**src/rtl/brick_wall_ctrl.sv**
```systemverilog
// Brick-wall bitmap owner for the breakout game: level load, collision probes,
// score and remaining-brick bookkeeping, plus a registered row read port for the renderer.
module brick_wall_ctrl #(
  parameter int unsigned COLS = 10,
  parameter int unsigned ROWS = 4
) (
  input  logic            clk,
  input  logic            rst_n,
  input  logic            start_i,
  input  logic            hit_req_i,
  input  logic [1:0]      hit_row_i,
  input  logic [3:0]      hit_col_i,
  output logic            hit_ack_o,
  output logic            hit_valid_o,
  input  logic [1:0]      rd_row_i,
  output logic [COLS-1:0] rd_bits_o,
  output logic [7:0]      score_o,
  output logic [5:0]      bricks_left_o,
  output logic [1:0]      state_o,
  output logic            level_clear_o
);

  localparam int unsigned Total   = ROWS * COLS;
  localparam logic [1:0]  LastRow = 2'(ROWS - 1);

  typedef enum logic [1:0] {
    StIdle  = 2'd0,
    StLoad  = 2'd1,
    StPlay  = 2'd2,
    StClear = 2'd3
  } state_e;

  state_e                     state_q, state_d;
  logic [1:0]                 load_row_q, load_row_d;
  logic [ROWS-1:0][COLS-1:0]  bitmap_q, bitmap_d;
  logic [COLS-1:0]            rd_bits_q, rd_bits_d;
  logic [7:0]                 score_q, score_d;
  logic [5:0]                 bricks_left_q, bricks_left_d;
  logic                       hit_ack_q, hit_ack_d;
  logic                       hit_valid_q, hit_valid_d;
  logic                       level_clear_q, level_clear_d;
  logic                       accept;

  always_comb begin
    state_d       = state_q;
    load_row_d    = load_row_q;
    bitmap_d      = bitmap_q;
    score_d       = score_q;
    bricks_left_d = bricks_left_q;
    hit_ack_d     = 1'b0;
    hit_valid_d   = 1'b0;
    level_clear_d = 1'b0;
    // Renderer sees the bitmap as it was before this cycle's write.
    rd_bits_d     = (32'(rd_row_i) < ROWS) ? bitmap_q[rd_row_i] : '0;
    // The ack cycle itself never starts a new probe, which enforces 2-cycle spacing.
    accept        = hit_req_i && !hit_ack_q && (state_q != StLoad);

    unique case (state_q)
      StIdle, StClear: begin
        if (start_i) begin
          state_d    = StLoad;
          load_row_d = 2'd0;
        end
      end
      StLoad: begin
        bitmap_d[load_row_q] = '1;
        load_row_d           = load_row_q + 2'd1;
        if (load_row_q == LastRow) begin
          state_d       = StPlay;
          bricks_left_d = 6'(Total);
        end
      end
      StPlay: begin
        if (bricks_left_q == '0) begin
          state_d       = StClear;
          level_clear_d = 1'b1;
        end
      end
      default: state_d = StIdle;
    endcase

    if (accept) begin
      hit_ack_d = 1'b1;
      if ((state_q == StPlay) && (32'(hit_col_i) < COLS) && (32'(hit_row_i) < ROWS) &&
          bitmap_q[hit_row_i][hit_col_i]) begin
        hit_valid_d                      = 1'b1;
        bitmap_d[hit_row_i][hit_col_i]   = 1'b0;
        bricks_left_d                    = bricks_left_q - 6'd1;
        if (score_q != 8'hFF) score_d    = score_q + 8'd1;
      end
    end
  end

  always_ff @(posedge clk or negedge rst_n) begin
    if (!rst_n) begin
      state_q       <= StIdle;
      load_row_q    <= 2'd0;
      bitmap_q      <= '0;
      rd_bits_q     <= '0;
      score_q       <= 8'd0;
      bricks_left_q <= 6'd0;
      hit_ack_q     <= 1'b0;
      hit_valid_q   <= 1'b0;
      level_clear_q <= 1'b0;
    end else begin
      state_q       <= state_d;
      load_row_q    <= load_row_d;
      bitmap_q      <= bitmap_d;
      rd_bits_q     <= rd_bits_d;
      score_q       <= score_d;
      bricks_left_q <= bricks_left_d;
      hit_ack_q     <= hit_ack_d;
      hit_valid_q   <= hit_valid_d;
      level_clear_q <= level_clear_d;
    end
  end

  assign hit_ack_o     = hit_ack_q;
  assign hit_valid_o   = hit_valid_q;
  assign rd_bits_o     = rd_bits_q;
  assign score_o       = score_q;
  assign bricks_left_o = bricks_left_q;
  assign state_o       = state_q;
  assign level_clear_o = level_clear_q;

endmodule

```
**config.mk**
```make
export PLATFORM = ihp-sg13g2
export DESIGN_NAME = brick_wall_ctrl
export DESIGN_NICKNAME = d
export VERILOG_FILES = /design/src/rtl/brick_wall_ctrl.sv
export SDC_FILE = /design/constraint.sdc
export NUM_CORES = 1
export LEC_CHECK = 0
export BUFFER_PORTS_ARGS = -buffer_cell sg13g2_buf_4
export CAP_MARGIN = 40
export CORE_ASPECT_RATIO = 1.4
export CORE_MARGIN = 20
export CORE_UTILIZATION = 30
export DETAILED_ROUTE_END_ITERATION = 12
export GPL_TIMING_DRIVEN = 0
export SYNTH_ARGS = -nofsm -noshare
export SYNTH_HDL_FRONTEND = slang
export SYNTH_SLANG_ARGS = --single-unit
```
**constraint.sdc**
```tcl
create_clock -name clk -period 1.5 [get_ports clk]
set_input_delay 0.225 -clock clk [delete_from_list [all_inputs] [get_ports clk]]
set_output_delay 0.225 -clock clk [all_outputs]
set_load 0.01 [all_outputs]
```
# Word-level counts from Yosys, hierarchy flattened
# Cells that the tools add are included.
word_totals:
  regBits: 71
  input_bits: 12
  output_inout_bits: 29
  word_cells: 80
classes:
  add_sub_neg: 3
  order_cmp: 8
  eq_ne: 9
  n_mux: 30
  bitwise_logic: 3
  n_reduce_logical: 15
op_table:
  columns: ["cell", "count"]
  rows:
  - ["$mux W40", 3]
  - ["$and A40 B40 Y40", 1]
  - ["$bmux W10 S2", 2]
  - ["$demux W10 S2", 2]
  - ["$mux W10", 4]
  - ["$not A40 Y40", 1]
  - ["$or A40 B40 Y40", 1]
  - ["$mux W6", 4]
  - ["$lt A2 B3 Y1 const B", 3]
  - ["$add A8 B1 Y8 const B", 1]
  - ["$mux W2", 4]
  - ["$ne A8 B8 Y1 const B", 1]
  - ["$logic_and A1 B1 Y1", 7]
  - ["$mux W1", 7]
  - ["$eq A2 B2 Y1 const B", 3]
  - ["$logic_not A6 Y1", 1]
  - ["$ne A2 B2 Y1 const B", 3]
  - ["$pmux W2 S3", 1]
  - ["$reduce_and A3 Y1", 2]
  - ["$sub A6 B1 Y6 const B", 1]
  - ["$lt A4 B5 Y1 const B", 1]
  - ["$bmux W1 S4", 1]
  - ["$demux W1 S4", 1]
  - ["$ge A2 B1 Y1 const B", 2]
  - ["11 further kinds", 11]

# Depth between registers and ports, before layout
# Gate-level depths: netlist of run 1.
logic_depth:
  ltp_word: 10
  mapped_depth: 10
  depth_no_buf: 6

# Least setup slack after synthesis of run 1
# No wires, ideal clock.
synth_path:
  kind: "register to register"
  start: "register score_q[1], in the netlist score_o[1]"
  end: "register score_q[2], in the netlist score_o[2]"
  setup_time_ps: 130
  arrival_ps: 1221
  required_ps: 1370
  slack_ps: 149
  stages_incl_launch_ff: 11
  n_path_buf: 4
  period_less_slack_ps: 1351
  cell_sequence: "dfrbpq_1 > buf_8 > and4_2 > and3_1 > buf_8 > nand3_1 > buf_4 > and2_1 > buf_4 > a221oi_1 > nand3_1"
synth_between:
  elab_chain_len: 2
  word_cells_on_any_way: 3
  classes_between: "add/sub (1); eq/ne (1); reduce/logical (1)"
synth_lines:
  columns: ["element", "line", "rtl"]
  rows:
  - ["from (decl)", "37", "logic [7:0] score_q, score_d;"]
  - ["from (signal assigned)", "110", "score_q <= score_d;"]
  - ["parallel branches: the longest is 2 deep, another holds $add A8 B1 Y8", null, null]
# Parallel ways; which one is timed is not known.
# A chain may end at the register's enable or synchronous reset.

# Final worst setup path of run 1
layout_path:
  start: "input port hit_row_i[1]"
  end: "register score_q[1], in the netlist score_o[1]"
layout_between:
  elab_chain_len: 6
layout_lines:
  columns: ["element", "line", "rtl"]
  rows:
  - ["from (decl)", "11", "input logic [1:0] hit_row_i,"]
  - ["$bmux W10 S2", "85", "bitmap_q[hit_row_i][hit_col_i]) begin"]
  - ["$mux W10 (not written as such)", "85", null]
  - ["$bmux W1 S4", "85", null]
  - ["$mux W1 (not written as such)", "85", null]
  - ["$logic_and A1 B1 Y1", "84", "if ((state_q == StPlay) && (32'(hit_col_i) < COLS) && (32'(hit_row_i) < ROWS) &&"]
  - ["$reduce_and A3 Y1 (no line)", null, null]
# Every way passes these cells. The select of a mux whose other input is x is not followed.

==> results of run 1 <==
flip-flops by register name, indices dropped and copies added, names as in the netlist:
name	cells
bricks_left_o	6
state_o	2
rd_bits_o	10
bitmap_q	40
score_o	8
load_row_q	2
level_clear_o	1
hit_ack_o	1
hit_valid_o	1
tightest hold or removal path, stage by stage:
cell and delay (ps):
buf_4 60, a21oi_1 90, a21oi_1 60
synth_stat cells (8+ instances only):
master    instances  area (sq um)
nand3_1          23           209
a21oi_1          35           318
o21ai_1          13           118
buf_1            16           116
buf_4             8           116
nor3_1           49           445
nor2_1           54           392
nor2b_1          11          99.8
dfrbpq_1         71          3480
mux2_1           21           381
nand2b_1         11          99.8
buf_2             8          72.6
inv_1            17          92.5
and2_1           11          99.8
a22oi_1          12           130
nand2_1          25           181
mux4_1           12           457
nand4_1           8          87.1
metal layers:
metal | vias to the layer above | global-route usage
Metal5 | - | 0
Metal4 | 2 | 0.00410
Metal3 | 180 | 0.0842
Metal2 | 1912 | 0.176
Metal1 | 1893 | -
where the power goes:
group          switching (mW)  internal [mW]
clock network           0.675           1.61
logic                   0.576          0.477
registers              0.0934           2.53
metrics by stage:
step | TNS (ps) | worst slack, ps | cells
global placement | 0 | 3.67 | 484
global route | -43.8 | -41.3 | 565
CTS | 0 | 2.61 | 554
floorplan | 0 | 149 | 450
detailed placement | -30030 | -785 | 521
finish | 0 | 48.6 | 565
timing repair:
action	in CTS	in global routing
gates resized for setup	26	28
setup buffers	7	12
setup endpoints to repair	48	41
pin swaps	3	12
cell families (layout without fill, tap and decap cells):
family | Yosys count | in the layout | share of synthesized area
compound gates | 67 | 67 | 0.0865
xor+xnor | 1 | 1 | 0.00189
buf+inv | 59 | 174 | 0.0908
flops | 71 | 71 | 0.452
mux | 33 | 33 | 0.109
simple gates | 219 | 219 | 0.260
cell type report:
class	count	area [sq um]	area share
inverter	17	92.5	0.00962
buffer	41	593	0.0617
clock inverter	9	49.0	0.00509
clock buffer	17	749	0.0779
timing repair buffer	90	1050	0.109
sequential	71	3490	0.363
multi-input combinational	320	3590	0.374
path summary, 6_finish.rpt:
| kind | start | end | slack [ps] | depth (start not counted) |
|---|---|---|---|---|
| setup reg to reg | bitmap_q[36] | score_o[1] | 60 | 10 |
| hold / removal | start_i | state_o[0] | 190 | 3 |
| max in group asynchronous | rst_n | load_row_q[0] | 550 | 4 |
| hold reg to reg | bitmap_q[19] | bitmap_q[19] | 320 | 2 |
| min in group asynchronous | rst_n | score_o[1] | 260 | 2 |
| setup / recovery | hit_row_i[1] | score_o[1] | 50 | 13 |
==> impl_metrics.tcl, run 1 <==
set metrics [dict create \
    drt_iter0_markers 340 \
    cp.required_ps 1670 \
    cp_top_family "buffers and inverters" \
    nets 570 \
    final_common_cell "dfrbpq_1" \
    yosysWarnings 1 \
    antenna_cells 0 \
    drt-total-wl_microns 18500 \
    cts.sink_count 71 \
    grt_max_degree 17 \
    cts.path.max_buffers 2 \
    clock-root-buffer "buf_8" \
    status "complete, but fails checks" \
    dieArea_sq_um 40200 \
    drv_cap 0 \
    drcViolationCount 0 \
    die_w_microns 175 \
    numCtsBuffers 17 \
    crit_buf_inv 7 \
    cts_tree "done" \
    drv_fanout 1 \
    finalSetupViolCount 0 \
    failed_checks "max-fanout violations" \
    end_kind "flop" \
    rows 49 \
    start_util 0.308 \
    syn-num-nets 462 \
    htree_levels 4 \
    slowest_stage "or4_1" \
    overflow 0 \
    avgSynthCellArea_sq_um 17.1 \
    area_growth_syn_to_layout_pct 25.0 \
    period_minus_slack_ps 1450 \
    io_pins 41 \
    clock.fmax_ghz 0.689 \
    fin_skew_ps 7.14 \
    cts.clk_slew.worst_paths_ps 30 \
    vias 3987 \
    ant_nets 0 \
    ir_worst_vdd_v 0.0195 \
    drive_gt1_frac 0.216 \
    arrival_ps 1630 \
    wl_metal4_microns 1230 \
    placed_cell_area_sq_um 8450 \
    power.leakage_nw 1030 \
    finalCoreUtilization 0.385 \
    hold_viol 0 \
    wl_metal2_microns 10100 \
    gp_congestion 0.482 \
    finalCritPeriodShare 0.968 \
    grtUsageTotal 0.0629 \
    worst-path-max-fanout 8 \
    antenna_found_initial 0 \
    insertion_delay_ps 300 \
    max_slew.worst_pin.slew_ps 427 \
    fill_cells 1542 \
    cp-start-kind "primary input" \
    mostFrequentLayoutCells "dfrbpq_1 (63), nor2_1 (53), buf_1 (52)" \
    grt_pass1_wl_microns 27800 \
    fin_hold_ws_ps 188 \
    critical_path_class "primary input to flop" \
    relSlewSlack 0.830 \
    ys.flop_type "dfrbpq_1" \
    io_buffers 34 \
    synth_cells 450 \
    die_h_microns 229 \
    nWellTaps 0 \
    hold_path.class "primary input to flop" \
    ys_seq_elements 71 \
    top_layer_used "Metal5" \
    drv_slew 0 \
    crit_path_max_incr_delay_ps 210 \
    syn_area_sq_um 7690 \
    holdBufCountCts 0 \
    powerDensity_nw_per_um2 620 \
    route.metal3.wl_microns 7170 \
    seq_area_frac_synth 0.452 \
    grt_pass1_vias 3756 \
    wl_per_cell_microns 32.8 \
    synth.distinct_cells 32 \
    stdcell_area_sq_um 9620 \
    crit_chain "buf_16 -> buf_8 -> buf_2 -> mux2_1 -> nor2_1 -> nor4_2 -> or4_1 -> buf_8 -> buf_16 -> buf_16 -> buf_8 -> a221oi_1 -> nand2_1" \
    firstDrtPassIters 5 \
    power.total_mw 5.96 \
    core_area_sq_um 25000 \
    hpwl_microns 13900 \
    viasPerCell 7.06 \
]
Power figures use the tool's default switching activity.
==> run 2, diff against run 1 <==
--- a/config.mk
+++ b/config.mk
@@ -6,10 +6,11 @@
 export NUM_CORES = 1
 export LEC_CHECK = 0
 export BUFFER_PORTS_ARGS = -buffer_cell sg13g2_buf_4
-export CAP_MARGIN = 40
+export CAP_MARGIN = 15
 export CORE_ASPECT_RATIO = 1.4
 export CORE_MARGIN = 20
 export CORE_UTILIZATION = 30
+export CTS_BUF_LIST = sg13g2_buf_8
 export DETAILED_ROUTE_END_ITERATION = 12
 export GPL_TIMING_DRIVEN = 0
 export SYNTH_ARGS = -nofsm -noshare
==> run 2 against run 1 <==
Net effect:
- the run still ends with max-fanout violations unresolved
- highest routed layer unchanged
- routed wire length rose by 0.84%
- via count rose by 0.23%
- critical endpoint unchanged
- setup slack improved by 6.9 ps
- clock power fell by 39%
- worst hold slack improved by 67 ps
- register-to-register slack improved by 20 ps
- total power fell by 15%
- sequential share of layout area rose by 0.94 points
- sequential cell count did not move
==> impl_metrics.tcl, run 2 (synthesis gave the netlist of run 1 again) <==
set metrics [dict create \
    cts.clk_slew.worst_paths_ps 30 \
    largest_reg_flops 40 \
    viasPerCell 7.02 \
    overflow 0 \
    io_buffers 34 \
    status "complete, but fails checks" \
    clock-root-buffer "buf_8" \
    grt_pass1_vias 3737 \
    p_sw_mw 1.22 \
    numCtsBuffers 17 \
    clock.fmax_ghz 0.692 \
    placed_cell_area_sq_um 8450 \
    cpMostUsedCell "buf_16" \
    multi_input_area_sq_um 3590 \
    p_int_mw 3.85 \
    gp_congestion 0.482 \
    grt_pass1_wl_microns 27900 \
    grt_max_degree 17 \
    critical_path_class "primary input to flop" \
    drt_iter0_markers 329 \
    cp-start-kind "primary input" \
    regArea_sq_um 3490 \
    dieArea_sq_um 40200 \
    grtUsageTotal 0.0633 \
    crit_path_max_incr_delay_ps 230 \
    antenna_found_initial 0 \
    mostFrequentLayoutCells "dfrbpq_1 (65), nor2_1 (53), buf_1 (53)" \
    finalCoreUtilization 0.375 \
    drv_fanout 1 \
    pwr-share-clk 0.274 \
    drcViolationCount 0 \
    worst-path-max-fanout 8 \
    drive_gt1_frac 0.214 \
    failed_checks "max-fanout violations" \
    io_pins 41 \
    hold_viol 0 \
    hold_path.class "primary input to flop" \
    max_slew.worst_pin.slew_ps 425 \
    cp_top_family "simple AND/OR/NAND/NOR gates" \
    start_util 0.308 \
    use_metal3 0.0836 \
    p_comb_frac 0.208 \
    fill_cells 1562 \
    powerDensity_nw_per_um2 542 \
    cts.sink_count 71 \
    core_area_sq_um 25000 \
    crit_buf_inv 6 \
    ir_worst_vdd_v 0.00871 \
    fin_hold_ws_ps 254 \
    cts_tree "done" \
    rows 49 \
    grt-busiest-layer "Metal2" \
    power.leakage_nw 1040 \
    period_minus_slack_ps 1440 \
    crit_chain "buf_16 -> buf_4 -> mux2_1 -> nor3_1 -> nor4_2 -> or4_1 -> buf_8 -> buf_16 -> buf_16 -> buf_16 -> a221oi_1 -> nand2_1" \
    vias 3996 \
    drv_slew 0 \
    drv_cap 0 \
    final_common_cell "dfrbpq_1" \
    firstDrtPassIters 6 \
    switching_share 0.240 \
    use_metal4 0.00376 \
    metal2_usage 0.179 \
    nets 574 \
    htree_levels 4 \
    cp.required_ps 1610 \
    seqPwrFrac 0.517 \
    regMostFlops "bitmap_q" \
    finalCritPeriodShare 0.963 \
    arrival_ps 1560 \
    setup_tns_ps 0 \
    hpwl_microns 13900 \
    nWellTaps 0 \
    antenna_cells 0 \
    die_h_microns 229 \
    finalSetupViolCount 0 \
    end_kind "flop" \
    relSlewSlack 0.830 \
    power.total_mw 5.07 \
    fin_skew_ps 4.67 \
    slowest_stage "or4_1" \
    area_growth_syn_to_layout_pct 21.8 \
    ant_nets 0 \
    cts.path.max_buffers 2 \
    stdcell_area_sq_um 9360 \
    drt-total-wl_microns 18700 \
    wl_per_cell_microns 32.9 \
    die_w_microns 175 \
    insertion_delay_ps 230 \
]
run 2: cell types whose count changed in the layout (fill, tap and decap cells not counted), sizes merged:
cell,change
buf,+4
run 2: layout make-up:
class                      count  area share
multi-input combinational    320       0.383
sequential                    71       0.373
timing repair buffer          94       0.122
inverter                      17     0.00988
clock inverter                 9     0.00523
buffer                        41      0.0647
clock buffer                  17      0.0428
run 2: stage by stage:
| step | cells | setup WS, ps |
|---|---|---|
| finish | 569 | 55.5 |
| CTS | 554 | -4.87 |
| global placement | 484 | 3.67 |
| global route | 569 | -6.58 |
| floorplan | 450 | 149 |
| detailed placement | 521 | -785 |
run 2: worst register-to-register path, stage delays in order (launching register included):
cell and delay (ps):
dfrbpq_1 180, mux2_1 130, nor3_1 120, nor4_2 80
or4_1 230, buf_8 90, buf_16 80, buf_16 70
buf_16 70, a221oi_1 160, nand2_1 80
run 2: path summary, 6_finish.rpt:
path                            cells after the start  slack, ps         start                to
worst min register to register                      2        320  bitmap_q[21]      bitmap_q[21]
max in group asynchronous                           4        500         rst_n  bricks_left_o[4]
min in group asynchronous                           2        330         rst_n        score_o[1]
worst max-delay path                               12         60  hit_row_i[1]        score_o[1]
worst min-delay path                                3        250       start_i        state_o[1]
worst max register to register                     10         80  bitmap_q[24]        score_o[1]
run 2: layer usage:
metal   part of all wire  wire (microns)
Metal4             0.078            1470
Metal5            0.0013              24
Metal2              0.54           10100
Metal3              0.38            7120
run 2: power by group through the flow:
stage	logic [mW]	clock network [mW]	registers, mW
global placement	0.885	0	2.62
floorplan	0.565	0	2.62
global route	1.14	1.49	2.63
CTS	1.00	1.41	2.61
detailed placement	0.973	0	2.63
finish	1.06	1.39	2.62
run 2: repair_timing:
| item | in CTS | in global routing |
|---|---|---|
| resized for setup | 26 | 31 |
| setup endpoints to repair | 48 | 46 |
| hold buffers | 0 | 0 |
| setup buffers | 7 | 16 |
| pin swaps | 3 | 11 |
| gates cloned | 0 | 0 |
==> run 3, diff against run 2 <==
--- a/config.mk
+++ b/config.mk
@@ -7,12 +7,12 @@
 export LEC_CHECK = 0
 export BUFFER_PORTS_ARGS = -buffer_cell sg13g2_buf_4
 export CAP_MARGIN = 15
-export CORE_ASPECT_RATIO = 1.4
 export CORE_MARGIN = 20
 export CORE_UTILIZATION = 30
 export CTS_BUF_LIST = sg13g2_buf_8
 export DETAILED_ROUTE_END_ITERATION = 12
 export GPL_TIMING_DRIVEN = 0
+export SETUP_SLACK_MARGIN = 0.4
 export SYNTH_ARGS = -nofsm -noshare
 export SYNTH_HDL_FRONTEND = slang
 export SYNTH_SLANG_ARGS = --single-unit
==> constraint.sdc (replaced) <==
create_clock -name clk -period 1.5 [get_ports clk]
set_input_delay 0.225 -clock clk [delete_from_list [all_inputs] [get_ports clk]]
set_output_delay 0.225 -clock clk [all_outputs]
set_load 0.05 [all_outputs]
==> run 3 against run 2 <==
Net effect:
- the run still ends with max-fanout violations unresolved
- setup slack got worse by 35 ps
- worst hold slack got worse by 5.1 ps
- via count increased by 13%
- combinational power increased by 61%
- maximum frequency decreased by 2.4%
- core utilization increased by 7.7 points
- sequential cell count unchanged
- register-to-register slack got worse by 50 ps
==> impl_metrics.tcl, run 3 (synthesis gave the netlist of run 1 again) <==
set metrics [dict create \
    whs_path_depth 3 \
    cts.path.max_buffers 2 \
    seqPwrFrac 0.456 \
    firstDrtPassIters 5 \
    p_comb_frac 0.297 \
    clock.fmax_ghz 0.676 \
    wl_per_cell_microns 32.9 \
    end_kind "flop" \
    switching_share 0.262 \
    drv_cap 0 \
    cts.clk_slew.worst_paths_ps 30 \
    nets 644 \
    drcViolationCount 0 \
    finalCritPeriodShare 0.986 \
    mostFrequentLayoutCells "buf_1 (91), dfrbpq_1 (58), nor2_1 (46)" \
    core_area_sq_um 24800 \
    hold_viol 0 \
    largest_reg_flops 40 \
    insertion_delay_ps 230 \
    ir_worst_vdd_v 0.00471 \
    fin_skew_ps 4.91 \
    grt_max_degree 17 \
    rsz0062_at_grt "true" \
    relSlewSlack 0.833 \
    powerDensity_nw_per_um2 516 \
    htree_levels 4 \
    worst_slack_ps 20.5 \
    grtUsageTotal 0.0635 \
    period_minus_slack_ps 1480 \
    worst-path-max-fanout 8 \
    drt-total-wl_microns 21200 \
    max_slew.worst_pin.slew_ps 418 \
    nWellTaps 0 \
    antenna_found_initial 0 \
    drv_slew 0 \
    start_util 0.310 \
    finalSetupViolCount 0 \
    drive_gt1_frac 0.340 \
    viasPerCell 7.01 \
    die_h_microns 200 \
    grt_pass1_wl_microns 28700 \
    failed_checks "max-fanout violations" \
    clock-root-buffer "buf_8" \
    pwr-share-clk 0.248 \
    r2r_cells 10 \
    gp_congestion 0.496 \
    p_int_mw 4.26 \
    cp.required_ps 1600 \
    overflow 0 \
    multi_input_area_sq_um 3920 \
    area_growth_syn_to_layout_pct 45.4 \
    arrival_ps 1580 \
    cts.sink_count 71 \
    rows 41 \
    ant_nets 0 \
    power.leakage_nw 967 \
    regArea_sq_um 3500 \
    drt_iter0_markers 326 \
    antenna_cells 0 \
    regMostFlops "bitmap_q" \
    cp-start-kind "primary input" \
    dp_slack_ps -741 \
    final_common_cell "buf_1" \
    fill_cells 1363 \
    hold_path.class "primary input to flop" \
    hpwl_microns 13300 \
    io_buffers 34 \
    die_w_microns 200 \
    status "complete, but fails checks" \
    p_sw_mw 1.51 \
    numCtsBuffers 17 \
    drv_fanout 1 \
    critical_path_class "primary input to flop" \
    grt_pass1_vias 4036 \
    vias 4521 \
    fin_hold_ws_ps 249 \
    cts_tree "done" \
    io_pins 41 \
    dieArea_sq_um 40000 \
]
[run 3: cell types whose count changed in the layout (fill, tap and decap cells not counted), moves of 6 or more]
cell,change
nor3_2,+20
buf_1,+38
buf_16,+19
buf_2,+7
a21oi_1,-24
buf_4,-11
dfrbpq_2,+7
dfrbpq_1,-7
nor3_1,-20
buf_8,+17
a21oi_2,+24
inv_1,+6
nor2_1,-7
nor2_2,+7
[run 3: critical path: stages]
cell and delay (ps):
buf_16 60, buf_16 60, buf_16 70, mux2_1 170, o21ai_1 140, nor4_2 70, or4_1 240, buf_8 100
buf_16 70, buf_16 70, buf_16 70, a221oi_1 150, o21ai_1 80
[run 3: per-stage QoR]
stage          instance area (sq um)   util  power [mW]  setup TNS [ps]  std cells
2_1_floorplan                   7770      -        3.33               0        450
3_3_place_gp                    8260  0.334        3.65               0        484
3_5_place_dp                    8530  0.344        3.74          -26660        521
4_1_cts                        10200  0.413        5.49               0        606
5_1_grt                        11200  0.451        5.95           -10.3        645
6_report                       11200  0.451        5.77               0        645
[run 3: timing repair]
action	CTS	global route
setup buffers	53	39
setup endpoints to repair	56	57
pin swaps	32	38
gates cloned	0	0
hold buffers	0	0
resized for setup	119	81
[run 3: layer usage]
layer | global-route usage | wire, microns
Metal4 | 0.00346 | 1890
Metal3 | 0.0976 | 8570
Metal2 | 0.160 | 10600
Metal5 | 0 | 109
[run 3: worst paths after layout]
path | start | endpoint | slack [ps]
min in group asynchronous | rst_n | score_o[7] | 340
min reg2reg | bitmap_q[37] | bitmap_q[37] | 320
max reg2reg | bitmap_q[30] | score_o[0] | 30
max in group asynchronous | rst_n | bitmap_q[17] | 500
max | hit_row_i[1] | score_o[0] | 20
min | start_i | state_o[1] | 250
[run 3: cell type report]
cell class | count | share of cell area
multi-input cells | 320 | 0.350
flip-flops and latches | 71 | 0.313
plain buffers | 42 | 0.0841
repair buffers | 163 | 0.201
inverters | 17 | 0.00828
clock buffers | 17 | 0.0359
clock inverters | 15 | 0.00730
[run 3: power by group through the flow]
stage	registers, mW	logic (mW)	clock network (mW)
final	2.63	1.71	1.43
after global routing	2.64	1.79	1.52
after CTS	2.62	1.43	1.45
after detailed placement	2.64	1.09	0
after global placement	2.64	1.02	0
after floorplan	2.76	0.571	0
